### src/rtl/roundrobin_pkg.sv
// Shared constants and helpers for the round-robin routing path.
package roundrobin_pkg;

   localparam int DATA_W    = 10;
   localparam int DEST_MSB  = DATA_W - 1;
   localparam int DEST_LSB  = DATA_W - 2;
   localparam int NUM_DEST  = 4;
   localparam int BUF_DEPTH = 2;
   localparam int OCC_W     = 2;

   typedef logic [DEST_MSB-DEST_LSB:0] dest_t;

   // One-hot push vector for a destination index.
   function automatic logic [NUM_DEST-1:0] dest_onehot(input dest_t d);
      logic [NUM_DEST-1:0] oh;
      oh    = '0;
      oh[d] = 1'b1;
      return oh;
   endfunction

endpackage

### src/rtl/buffer_2x.sv
// Two-entry synchronous FIFO holding words waiting for their output FIFO.
module buffer_2x
   import roundrobin_pkg::*;
(
   input  logic              clk,
   input  logic              reset,
   input  logic              wr,
   input  logic [DATA_W-1:0] wr_data,
   input  logic              rd,
   output logic [OCC_W-1:0]  occ,
   output logic [DATA_W-1:0] head
);

   logic [DATA_W-1:0] mem [BUF_DEPTH];
   logic              wr_ptr;
   logic              rd_ptr;

   assign head = mem[rd_ptr];

   // Storage write; a write at full occupancy only happens alongside a read,
   // and the slot being overwritten is the one whose word leaves this edge.
   always_ff @(posedge clk or posedge reset) begin
      if (reset) begin
         mem[0] <= '0;
         mem[1] <= '0;
      end else if (wr) begin
         mem[wr_ptr] <= wr_data;
      end
   end

   // Pointer and occupancy bookkeeping.
   always_ff @(posedge clk or posedge reset) begin
      if (reset) begin
         wr_ptr <= 1'b0;
         rd_ptr <= 1'b0;
         occ    <= '0;
      end else begin
         if (wr) wr_ptr <= ~wr_ptr;
         if (rd) rd_ptr <= ~rd_ptr;
         case ({wr, rd})
            2'b10:   occ <= occ + 2'd1;
            2'b01:   occ <= occ - 2'd1;
            default: occ <= occ;
         endcase
      end
   end

endmodule

### src/rtl/demux_destino.sv
// Routes buffered words to output FIFO P0..P3 by destination field, with
// head-of-line blocking and a stall back to the arbiter.
module demux_destino
   import roundrobin_pkg::*;
(
   input  logic              clk,
   input  logic              reset,
   input  logic              valid_in,
   input  logic [DATA_W-1:0] data_in,
   input  logic              almost_full_P0,
   input  logic              almost_full_P1,
   input  logic              almost_full_P2,
   input  logic              almost_full_P3,
   output logic              push_P0,
   output logic              push_P1,
   output logic              push_P2,
   output logic              push_P3,
   output logic [DATA_W-1:0] data_out,
   output logic              stall,
   output logic              overflow_err
);

   logic [OCC_W-1:0]    occ;
   logic [DATA_W-1:0]   head;
   logic [NUM_DEST-1:0] almost_full;
   logic [NUM_DEST-1:0] push_q;
   dest_t               dest;
   logic                not_empty;
   logic                blocked;
   logic                drain;
   logic                accept;

   buffer_2x u_buffer (
      .clk     (clk),
      .reset   (reset),
      .wr      (accept),
      .wr_data (data_in),
      .rd      (drain),
      .occ     (occ),
      .head    (head)
   );

   assign almost_full = {almost_full_P3, almost_full_P2, almost_full_P1, almost_full_P0};

   // Only the head's destination backpressure matters; a word can leave and
   // another enter in the same cycle even when the buffer is full.
   always_comb begin
      dest      = head[DEST_MSB:DEST_LSB];
      not_empty = (occ != '0);
      blocked   = not_empty && almost_full[dest];
      drain     = not_empty && !blocked;
      accept    = valid_in && ((occ < OCC_W'(BUF_DEPTH)) || drain);
      stall     = (occ == OCC_W'(BUF_DEPTH)) || ((occ == OCC_W'(1)) && blocked);
   end

   // Registered push strobe and shared data word; data holds when idle.
   always_ff @(posedge clk or posedge reset) begin
      if (reset) begin
         push_q   <= '0;
         data_out <= '0;
      end else if (drain) begin
         push_q   <= dest_onehot(dest);
         data_out <= head;
      end else begin
         push_q   <= '0;
      end
   end

   // Sticky error for a word that arrived with no slot to land in.
   always_ff @(posedge clk or posedge reset) begin
      if (reset) begin
         overflow_err <= 1'b0;
      end else if (valid_in && !accept) begin
         overflow_err <= 1'b1;
      end
   end

   assign push_P0 = push_q[0];
   assign push_P1 = push_q[1];
   assign push_P2 = push_q[2];
   assign push_P3 = push_q[3];

endmodule

### config.mk
export PLATFORM = asap7
export DESIGN_NAME = demux_destino
export DESIGN_NICKNAME = d
export VERILOG_FILES = /design/src/rtl/roundrobin_pkg.sv /design/src/rtl/buffer_2x.sv /design/src/rtl/demux_destino.sv
export SDC_FILE = /design/constraint.sdc
export NUM_CORES = 1
export LEC_CHECK = 0
export BUFFER_PORTS_ARGS = -buffer_cell BUFx2_ASAP7_75t_R
export CAP_MARGIN = 10
export CORE_MARGIN = 2
export CORE_UTILIZATION = 35
export CORNER = BC
export DETAILED_ROUTE_END_ITERATION = 10
export SYNTH_ARGS = -nofsm -noshare
export SYNTH_HDL_FRONTEND = slang
export SYNTH_SLANG_ARGS = --single-unit
### constraint.sdc
# times in ps, capacitances in fF
create_clock -name clk -period 220 [get_ports clk]
set_input_delay 33 -clock clk [delete_from_list [all_inputs] [get_ports clk]]
set_output_delay 33 -clock clk [all_outputs]
set_load 5 [all_outputs]
==> results of run 1 <==
metal layers:
metal  global-route usage  share of wire  vias up
M5                 0.0116          0.026        0
M7                      0              0        -
M3                 0.0903           0.48      146
M2                  0.112           0.41     1520
M4                 0.0159          0.080       22
M1                      -              -     1059
M6                      0              0        0
path summary, 6_finish.rpt:
| check | startpoint | to | slack, ps | depth (start not counted) |
|---|---|---|---|---|
| max in group asynchronous | reset | data_out[9]$_DFFE_PP0P_ | 175 | 3 |
| min reg2reg | data_out[9]$_DFFE_PP0P_ | data_out[9]$_DFFE_PP0P_ | 40 | 1 |
| min | reset | u_buffer.occ[0]$_DFFE_PP0P_ | 14 | 3 |
| max reg2reg | u_buffer.rd_ptr$_DFFE_PP0P_ | u_buffer.mem[2]$_DFFE_PP0P_ | 2 | 6 |
| max | u_buffer.rd_ptr$_DFFE_PP0P_ | stall | -28 | 6 |
| min in group clk | data_in[3] | u_buffer.mem[13]$_DFFE_PP0P_ | 17 | 3 |
final cells by class:
| class | instances | area (µm²) | area share |
|---|---|---|---|
| repair buffers | 57 | 4.77 | 0.109 |
| inverters | 24 | 1.05 | 0.0241 |
| tie cells | 39 | 1.71 | 0.0391 |
| flip-flops and latches | 39 | 14.8 | 0.339 |
| multi-input cells | 183 | 18.3 | 0.421 |
| well taps | 74 | 2.16 | 0.0495 |
| clock buffers | 8 | 0.787 | 0.0181 |
cells in the final DEF, fill, tap and decap left out, types with 17 or more instances in the layout:
cell / netlist / final
INVx1: 24 / 24
AND2x2: 17 / 17
NAND2x1: 24 / 24
OAI21x1: 19 / 19
OA211x2: 21 / 21
DFFASRHQNx1: 39 / 39
TIEHIx1: 1 / 39
AO21x1: 36 / 36
BUFx2: 15 / 37
BUFx3: 6 / 23
OR3x1: 22 / 22
cells in the mapped netlist (2+ instances only):
| cell | count | area share |
|---|---|---|
| AND2x2 | 17 | 0.041 |
| AND3x1 | 5 | 0.012 |
| AND4x1 | 10 | 0.028 |
| AO21x1 | 36 | 0.086 |
| AOI21x1 | 10 | 0.032 |
| BUFx2 | 15 | 0.030 |
| BUFx3 | 6 | 0.014 |
| BUFx6f | 4 | 0.016 |
| DFFASRHQNx1 | 39 | 0.40 |
| INVx1 | 24 | 0.029 |
| NAND2x1 | 24 | 0.057 |
| OA211x2 | 21 | 0.067 |
| OA21x2 | 5 | 0.014 |
| OAI21x1 | 19 | 0.061 |
| OR2x2 | 3 | 0.0072 |
| OR3x1 | 22 | 0.053 |
| OR4x1 | 2 | 0.0056 |
power by group through the flow:
stage | clock, W | combinational (W) | sequential [W]
2_1_floorplan | 0 | 0.00109 | 0.000590
3_3_place_gp | 0 | 0.00123 | 0.000608
3_5_place_dp | 0 | 0.00124 | 0.000610
4_1_cts | 0.000167 | 0.00128 | 0.000599
5_1_grt | 0.000173 | 0.00134 | 0.000610
6_report | 0.000165 | 0.00128 | 0.000599
timing repair:
| item | in CTS | in global routing |
|---|---|---|
| setup buffers | 6 | 0 |
| pin swaps | 3 | 1 |
| gates resized for setup | 1 | 2 |
| setup endpoints to repair | 1 | 25 |
worst register-to-register path, stage delays in order (launching register included):
cell	delay, ps
DFFASRHQNx1	49
INVx1	26
AO32x1	28
OA21x2	19
BUFx3	15
OA21x2	36
OA211x2	31
registers in the layout (all words and copies together), names as in the netlist:
register / count
u_buffer.mem: 20
data_out: 10
push_q: 4
u_buffer.occ: 2
overflow_err: 1
u_buffer.rd_ptr: 1
u_buffer.wr_ptr: 1
stage by stage:
stage / setup TNS, ps / total power, W / hold WS, ps
after global placement: 0 / 0.00183 / 39.3
after CTS: -29.4 / 0.00204 / 15.7
after floorplan: 0 / 0.00168 / 38.1
after detailed placement: 0 / 0.00185 / 39.7
final: -28.5 / 0.00204 / 14.3
after global routing: -114 / 0.00212 / 14.5
logic make-up (layout without fill, tap and decap cells):
group / after synthesis / after routing / share of synthesized area
DFF: 39 / 39 / 0.405
buffers and inverters: 50 / 89 / 0.0922
AOI/OAI and AO/OA: 97 / 97 / 0.287
and+or+nand+nor: 85 / 85 / 0.210
other: 1 / 39 / 0.00120
xor gates and xnor gates: 1 / 1 / 0.00439
==> flow_metrics.env, run 1 <==
export IMPL_status="finished, violations left"
export IMPL_violations="setup timing"
export IMPL_setup_violations_final=1
export IMPL_ys_flop_type="DFFASRHQNx1"
export IMPL_finClkSkew_ps=4.39
export IMPL_p_int_w=0.00115
export IMPL_m2_length_um=320
export IMPL_cp_buffers_inverters=2
export IMPL_grt_usage=0.0471
export IMPL_cts_buffers=5
export IMPL_drv_slew=0
export IMPL_rsz0062_at_grt="yes"
export IMPL_start_util=0.360
export IMPL_seq_area_frac_synth=0.405
export IMPL_drt_iter0_drc=94
export IMPL_worstPathMaxFanout=7
export IMPL_comb_power_share=0.626
export IMPL_dp_hpwl_um=548
export IMPL_insertion_delay_ps=40
export IMPL_synthArstFlopShare=1.00
export IMPL_post_route_period_util=1.13
export IMPL_vias_per_cell=6.48
export IMPL_layout_min_cycle_time_ps=248
export IMPL_num_vias=2747
export IMPL_diodes=0
export IMPL_ant_nets=0
export IMPL_maxCapViolations=0
export IMPL_yosysWarnings=1
export IMPL_dpl_cell_area_um2=42.2
export IMPL_fp_row_count=37
export IMPL_design_area_um2=43.6
export IMPL_syn2layout_area_growth_pct=19.3
export IMPL_wl_m4_um=62
export IMPL_fillers=529
export IMPL_wl_per_cell_um=1.83
export IMPL_setup_slack_ps=-28.5
export IMPL_boundaryPins=33
export IMPL_worst_setup_path_start_kind="register"
export IMPL_drc_errors=0
export IMPL_slowest_stage="DFFASRHQNx1"
export IMPL_p_leak_nw=22.1
export IMPL_drt_wl_total_um=777
export IMPL_end_kind="output port"
export IMPL_final_hold_violation_count=0
export IMPL_ys_seq_elements=39
export IMPL_cp_required_ps=187
export IMPL_slew_headroom=0.688
export IMPL_grt_overflow_total=0
export IMPL_clkTransAtPathRegs_ps=28
export IMPL_syn_area_um2=36.5
export IMPL_net_switching_power_w=0.000888
export IMPL_gp_congestion=0.542
export IMPL_hp_class="primary input to async pin"
export IMPL_vdd_drop_max_mv=13.3
export IMPL_tritoncts="done"
export IMPL_cp_cell_sequence="INVx1, AND4x1, AO221x1, OA21x2, AO21x1, BUFx3"
export IMPL_fp_dieH_um=14.2
export IMPL_crit_arrival_ps=215
export IMPL_synth_cell_types=28
export IMPL_cts_hold_buffers=0
export IMPL_path_class="register to output port"
export IMPL_cts_sinks=39
export IMPL_grt_pass1_wl_um=1250
export IMPL_cts_buffer_depth=2
export IMPL_grt_max_degree=40
export IMPL_drive_gt1_frac=0.323
export IMPL_die_area_um2=202
export IMPL_post_place_ws_ps=9.00
export IMPL_m3_length_um=374
export IMPL_core_um2=101
export IMPL_syn_inst=273
export IMPL_critical_path_top_delay_family="compound AO/OA/AOI/OAI gates"
export IMPL_fmax_ghz=4.02
export IMPL_syn_area_per_cell_um2=0.134
export IMPL_numPlacedInstances=410
export IMPL_final_nets=366
export IMPL_grt_pass1_vias=2481
export IMPL_portBuffers=32
export IMPL_firstDrtPassIters=2
export IMPL_final_core_util=0.430
export IMPL_htreeDepth=2
export IMPL_clockPowerShare=0.081
export IMPL_clockRootBuffer="BUFx2"
export IMPL_seq_power_share=0.294
export IMPL_power_density_nw_per_um2=46800
export IMPL_swShare=0.435
export IMPL_die_w_um=14.2
export IMPL_fin_cells=424
export IMPL_worst_pin_slew_ps=99.8
export IMPL_critical_path_max_stage_delay_ps=49
(Power assumes the default switching activity.)
==> run 2: changes to the inputs <==
--- a/config.mk
+++ b/config.mk
@@ -8,7 +8,7 @@
 export BUFFER_PORTS_ARGS = -buffer_cell BUFx2_ASAP7_75t_R
 export CAP_MARGIN = 10
 export CORE_MARGIN = 2
-export CORE_UTILIZATION = 35
+export CORE_UTILIZATION = 40
 export CORNER = BC
 export DETAILED_ROUTE_END_ITERATION = 10
 export SYNTH_ARGS = -nofsm -noshare
==> run 2 against run 1 <==
  * The run still ends with setup timing unresolved
  * First-iteration DRC count is 21% lower
  * Clock power about the same
  * Flip-flop and latch count stayed put
==> flow_metrics.env, run 2 (synthesis gave the netlist of run 1 again) <==
export IMPL_final_hold_violation_count=0
export IMPL_final_nets=378
export IMPL_die_area_um2=184
export IMPL_critical_path_top_delay_family="compound AO/OA/AOI/OAI gates"
export IMPL_vias_per_cell=6.67
export IMPL_grt_pass1_wl_um=1290
export IMPL_cts_buffer_depth=2
export IMPL_path_class="register to output port"
export IMPL_fmax_ghz=4.10
export IMPL_vdd_drop_max_mv=10.1
export IMPL_slowest_stage="DFFASRHQNx1"
export IMPL_m2_length_um=316
export IMPL_diodes=0
export IMPL_fp_row_count=34
export IMPL_grt_usage=0.0538
export IMPL_tns_ps=-28.2
export IMPL_cp_cell_sequence="BUFx6f, AND2x2, AO32x1, OA21x2, OA21x2, AO21x1, BUFx3"
export IMPL_dpl_cell_area_um2=42.0
export IMPL_highest_layer="M5"
export IMPL_num_vias=2867
export IMPL_grt_pass1_vias=2542
export IMPL_rsz0062_at_grt="yes"
export IMPL_power_density_nw_per_um2=48500
export IMPL_layout_min_cycle_time_ps=244
export IMPL_cts_sinks=39
export IMPL_die_w_um=13.6
export IMPL_largest_reg_flops=20
export IMPL_cts_hold_buffers=0
export IMPL_grt_max_degree=30
export IMPL_clockRootBuffer="BUFx2"
export IMPL_finClkSkew_ps=4.11
export IMPL_cp_required_ps=187
export IMPL_critical_path_max_stage_delay_ps=49
export IMPL_syn2layout_area_growth_pct=22.9
export IMPL_hold_slack_ps=11.4
export IMPL_post_route_period_util=1.11
export IMPL_maxCapViolations=0
export IMPL_reg_top3="u_buffer.mem: 20 flops, data_out: 10 flops, push_q: 4 flops"
export IMPL_worstPathMaxFanout=5
export IMPL_wl_per_cell_um=1.92
export IMPL_htreeDepth=2
export IMPL_design_area_um2=44.9
export IMPL_worst_pin_slew_ps=100
export IMPL_crit_top_cell="OA21x2"
export IMPL_m3_length_um=414
export IMPL_clkTransAtPathRegs_ps=26
export IMPL_final_cell_mix="39 x DFFASRHQNx1, 39 x TIEHIx1, 38 x BUFx2"
export IMPL_insertion_delay_ps=40
export IMPL_dp_hpwl_um=546
export IMPL_drive_gt1_frac=0.345
export IMPL_portBuffers=32
export IMPL_ant_nets=0
export IMPL_setup_violations_final=6
export IMPL_setup_slack_ps=-24.0
export IMPL_largest_register="u_buffer.mem"
export IMPL_cp_buffers_inverters=2
export IMPL_crit_arrival_ps=211
export IMPL_worst_setup_path_start_kind="register"
export IMPL_firstDrtPassIters=4
export IMPL_p_leak_nw=23.6
export IMPL_drt_iter0_drc=74
export IMPL_slew_headroom=0.686
export IMPL_end_kind="output port"
export IMPL_violations="setup timing"
export IMPL_drt_wl_total_um=827
export IMPL_gp_congestion=0.567
export IMPL_boundaryPins=33
export IMPL_core_um2=87.2
export IMPL_grt_overflow_total=0
export IMPL_wl_m4_um=69
export IMPL_cts_buffers=5
export IMPL_tritoncts="done"
export IMPL_drv_slew=0
export IMPL_fp_dieH_um=13.6
export IMPL_status="finished, violations left"
export IMPL_drc_errors=0
export IMPL_start_util=0.419
export IMPL_hp_class="primary input to async pin"
[run 2: changes by cell type in the layout (fill, tap and decap cells not counted)]
cell / delta
BUFx2: +1
BUFx6f: +5
BUFx3: +2
AND2x4: +1
BUFx4f: +3
OA21x2: +1
AND2x2: -1
[run 2: per-layer routing]
layer	global-route usage	up-vias
M3	0.108	163
M2	0.121	1580
M4	0.0173	39
M1	-	1085
M6	0	0
M7	0	-
M5	0.0152	0
[run 2: stage by stage]
step / util / instances / setup slack [ps] / power [W]
floorplan: - / 311 / 18.0 / 0.00168
global placement: 0.481 / 403 / 8.95 / 0.00183
detailed placement: 0.481 / 403 / 7.84 / 0.00184
CTS: 0.498 / 418 / -24.2 / 0.00205
global route: 0.515 / 430 / -33.8 / 0.00227
finish: 0.515 / 430 / -24.0 / 0.00218
[run 2: layout make-up]
cell class | count | area (µm²)
fillers | 524 | 42.3
multi-input cells | 184 | 18.5
flip-flops and latches | 39 | 14.8
repair buffers | 68 | 6.09
well taps | 68 | 1.98
tie cells | 39 | 1.71
inverters | 24 | 1.05
clock buffers | 8 | 0.787
[run 2: power breakdown]
part	internal (W)	switching (W)	total (W)
combinational	0.000705	0.000706	0.00141
sequential	0.000467	0.000136	0.000602
clock	0.0000773	0.0000878	0.000165
[run 2: final timing paths]
check	from	end	slack (ps)	cells after the start
min	reset	data_out[6]$_DFFE_PP0P_	11	2
max	u_buffer.rd_ptr$_DFFE_PP0P_	stall	-24	7
min in group clk	data_in[3]	u_buffer.mem[13]$_DFFE_PP0P_	16	3
max reg2reg	u_buffer.rd_ptr$_DFFE_PP0P_	data_out[2]$_DFFE_PP0P_	-1	9
min reg2reg	data_out[7]$_DFFE_PP0P_	data_out[7]$_DFFE_PP0P_	40	1
max in group asynchronous	reset	u_buffer.wr_ptr$_DFFE_PP0P_	149	3
[run 2: worst reg2reg max path, stage delays in order (launching register included)]
cell and delay (ps):
DFFASRHQNx1 49, BUFx6f 18, AND2x2 15, AO32x1 25, OA21x2 17, BUFx6f 14
BUFx4f 14, OR3x1 24, BUFx2 24, AOI21x1 11
[run 2: what timing repair did]
action,CTS,global route
setup buffers,7,6
resized for setup,1,16
cloned,0,6
setup endpoints to repair,1,31
pin swaps,4,10
==> run 3: changes to the inputs <==
--- a/config.mk
+++ b/config.mk
@@ -11,6 +11,7 @@
 export CORE_UTILIZATION = 40
 export CORNER = BC
 export DETAILED_ROUTE_END_ITERATION = 10
+export SETUP_SLACK_MARGIN = 40.0
 export SYNTH_ARGS = -nofsm -noshare
 export SYNTH_HDL_FRONTEND = slang
 export SYNTH_SLANG_ARGS = --single-unit
==> constraint.sdc (replaced) <==
# times in ps, capacitances in fF
create_clock -name clk -period 310 [get_ports clk]
set_input_delay 46.5 -clock clk [delete_from_list [all_inputs] [get_ports clk]]
set_output_delay 46.5 -clock clk [all_outputs]
set_load 5 [all_outputs]
==> run 3 against run 2 <==
  * The flow now finishes without violations
  * Worst setup slack gained 73 ps
  * Power shrank 36%
  * Highest routed layer unchanged
  * Worst hold slack gained 15 ps
  * Sequential share of layout area grew 1.9 points
  * Design area shrank 5.5%
  * Clock power shrank 30%
  * Clock skew shrank 0.54 ps
  * Largest cell class unchanged
  * Critical path type unchanged
  * Clock-buffer cell count is the same
==> flow_metrics.env, run 3 (synthesis gave the netlist of run 1 again) <==
export IMPL_status="finished clean"
export IMPL_firstDrtPassIters=3
export IMPL_cp_required_ps=264
export IMPL_drc_errors=0
export IMPL_portBuffers=32
export IMPL_reg_top3="u_buffer.mem: 20 flops, data_out: 10 flops, push_q: 4 flops"
export IMPL_finClkSkew_ps=3.57
export IMPL_fin_cells=408
export IMPL_comb_power_share=0.611
export IMPL_vias_per_cell=6.57
export IMPL_grt_max_degree=35
export IMPL_r2r_end="u_buffer.mem[17]$_DFFE_PP0P_"
export IMPL_fillers=486
export IMPL_grt_usage=0.0521
export IMPL_largest_reg_flops=20
export IMPL_fp_row_count=34
export IMPL_grt_pass1_wl_um=1240
export IMPL_post_route_period_util=0.842
export IMPL_final_nets=356
export IMPL_tritoncts="done"
export IMPL_layout_min_cycle_time_ps=261
export IMPL_ant_nets=0
export IMPL_rsz0062_at_grt="no"
export IMPL_cts_buffer_depth=2
export IMPL_fmax_ghz=3.83
export IMPL_die_area_um2=184
export IMPL_largest_register="u_buffer.mem"
export IMPL_cts_sinks=39
export IMPL_final_hold_violation_count=0
export IMPL_post_place_ws_ps=64.2
export IMPL_tns_ps=0
export IMPL_setup_slack_ps=48.9
export IMPL_grt_pass1_vias=2485
export IMPL_swShare=0.444
export IMPL_r2r_slack_ps=76
export IMPL_p_int_w=0.000778
export IMPL_hp_class="primary input to async pin"
export IMPL_grt_overflow_total=0
export IMPL_diodes=0
export IMPL_timing_rr_start="u_buffer.rd_ptr$_DFFE_PP0P_"
export IMPL_insertion_delay_ps=40
export IMPL_syn2layout_area_growth_pct=16.1
export IMPL_drt_iter0_drc=106
export IMPL_clockPowerShare=0.083
export IMPL_boundaryPins=33
export IMPL_slew_headroom=0.595
export IMPL_drt_wl_total_um=771
export IMPL_worst_pin_slew_ps=130
export IMPL_cts_buffers=5
export IMPL_power_density_nw_per_um2=33000
export IMPL_path_class="register to output port"
export IMPL_maxCapViolations=0
export IMPL_p_leak_nw=21.1
export IMPL_die_w_um=13.6
export IMPL_clkTransAtPathRegs_ps=26
export IMPL_final_cell_mix="39 x DFFASRHQNx1, 39 x TIEHIx1, 37 x BUFx2"
export IMPL_net_switching_power_w=0.000622
export IMPL_seq_power_share=0.306
export IMPL_num_vias=2681
export IMPL_fp_dieH_um=13.6
export IMPL_clockRootBuffer="BUFx2"
export IMPL_end_kind="output port"
export IMPL_totalPowerFinal_w=0.00140
export IMPL_crit_arrival_ps=215
export IMPL_crit_start="u_buffer.rd_ptr$_DFFE_PP0P_"
export IMPL_numPlacedInstances=392
export IMPL_core_um2=87.2
export IMPL_htreeDepth=2
export IMPL_gp_congestion=0.571
export IMPL_wl_per_cell_um=1.89
export IMPL_dp_hpwl_um=525
export IMPL_drv_slew=0
export IMPL_worst_setup_path_start_kind="register"
export IMPL_r2r_cells=7
export IMPL_drive_gt1_frac=0.309
export IMPL_vdd_drop_max_mv=7.02
export IMPL_setup_violations_final=0
export IMPL_worstPathMaxFanout=6
export IMPL_start_util=0.419
[run 3: changes by cell type in the layout (fill, tap and decap cells not counted), sizes merged]
| cell | change |
|---|---|
| BUF | -21 |
| OA21 | -1 |
[run 3: stage by stage]
step | util | cell area, µm² | hold WS [ps]
after CTS | 0.483 | 42.1 | 27.2
after global routing | 0.486 | 42.4 | 26.9
final | 0.486 | 42.4 | 26.9
after global placement | 0.468 | 40.8 | 39.4
after floorplan | - | 38.2 | 38.1
after detailed placement | 0.468 | 40.8 | 39.6
[run 3: critical path, cell delays in order (launching register included)]
cell and delay, ps:
DFFASRHQNx1 49, BUFx6f 18, OR3x1 23, OAI21x1 9, AO221x2 29, OA21x2 16, AO21x1 13, BUFx3 16
[run 3: cell type report]
class                      count  area (µm²)  area share
timing repair buffer          47        3.72      0.0876
multi-input combinational    183        18.4       0.433
clock buffer                   8       0.787      0.0186
sequential                    39        14.8       0.348
tie                           39        1.71      0.0402
inverter                      24        1.09      0.0258
tap                           68        1.98      0.0467
[run 3: worst max-delay path by stage]
stage,to,slack [ps]
floorplan,stall,95
global placement,stall,65
detailed placement,stall,64
CTS,stall,42
global route,stall,42
finish,stall,49
[run 3: what timing repair did]
action / CTS / global route
hold buffers: 0 / 0
hold endpoints to repair: 0 / 0
resized for setup: 5 / 2
setup buffers: 5 / 3
pin swaps: 1 / 0
setup endpoints to repair: 1 / 1
[run 3: power by group through the flow]
stage | Combinational [W] | Sequential, W | Clock [W]
after floorplan | 0.000770 | 0.000419 | 0
after global placement | 0.000809 | 0.000438 | 0
after detailed placement | 0.000815 | 0.000439 | 0
after CTS | 0.000844 | 0.000431 | 0.000119
after global routing | 0.000895 | 0.000436 | 0.000124
final | 0.000856 | 0.000428 | 0.000116
[run 3: routing by layer]
metal  track usage  vias to the layer above  routed length (µm)
M1               -                     1039                   -
M2           0.119                     1469                 309
M3           0.103                      142                 378
M4          0.0164                       31                  59
M5          0.0150                        0                  25
M6               0                        0                   0
M7               0                        -                   0
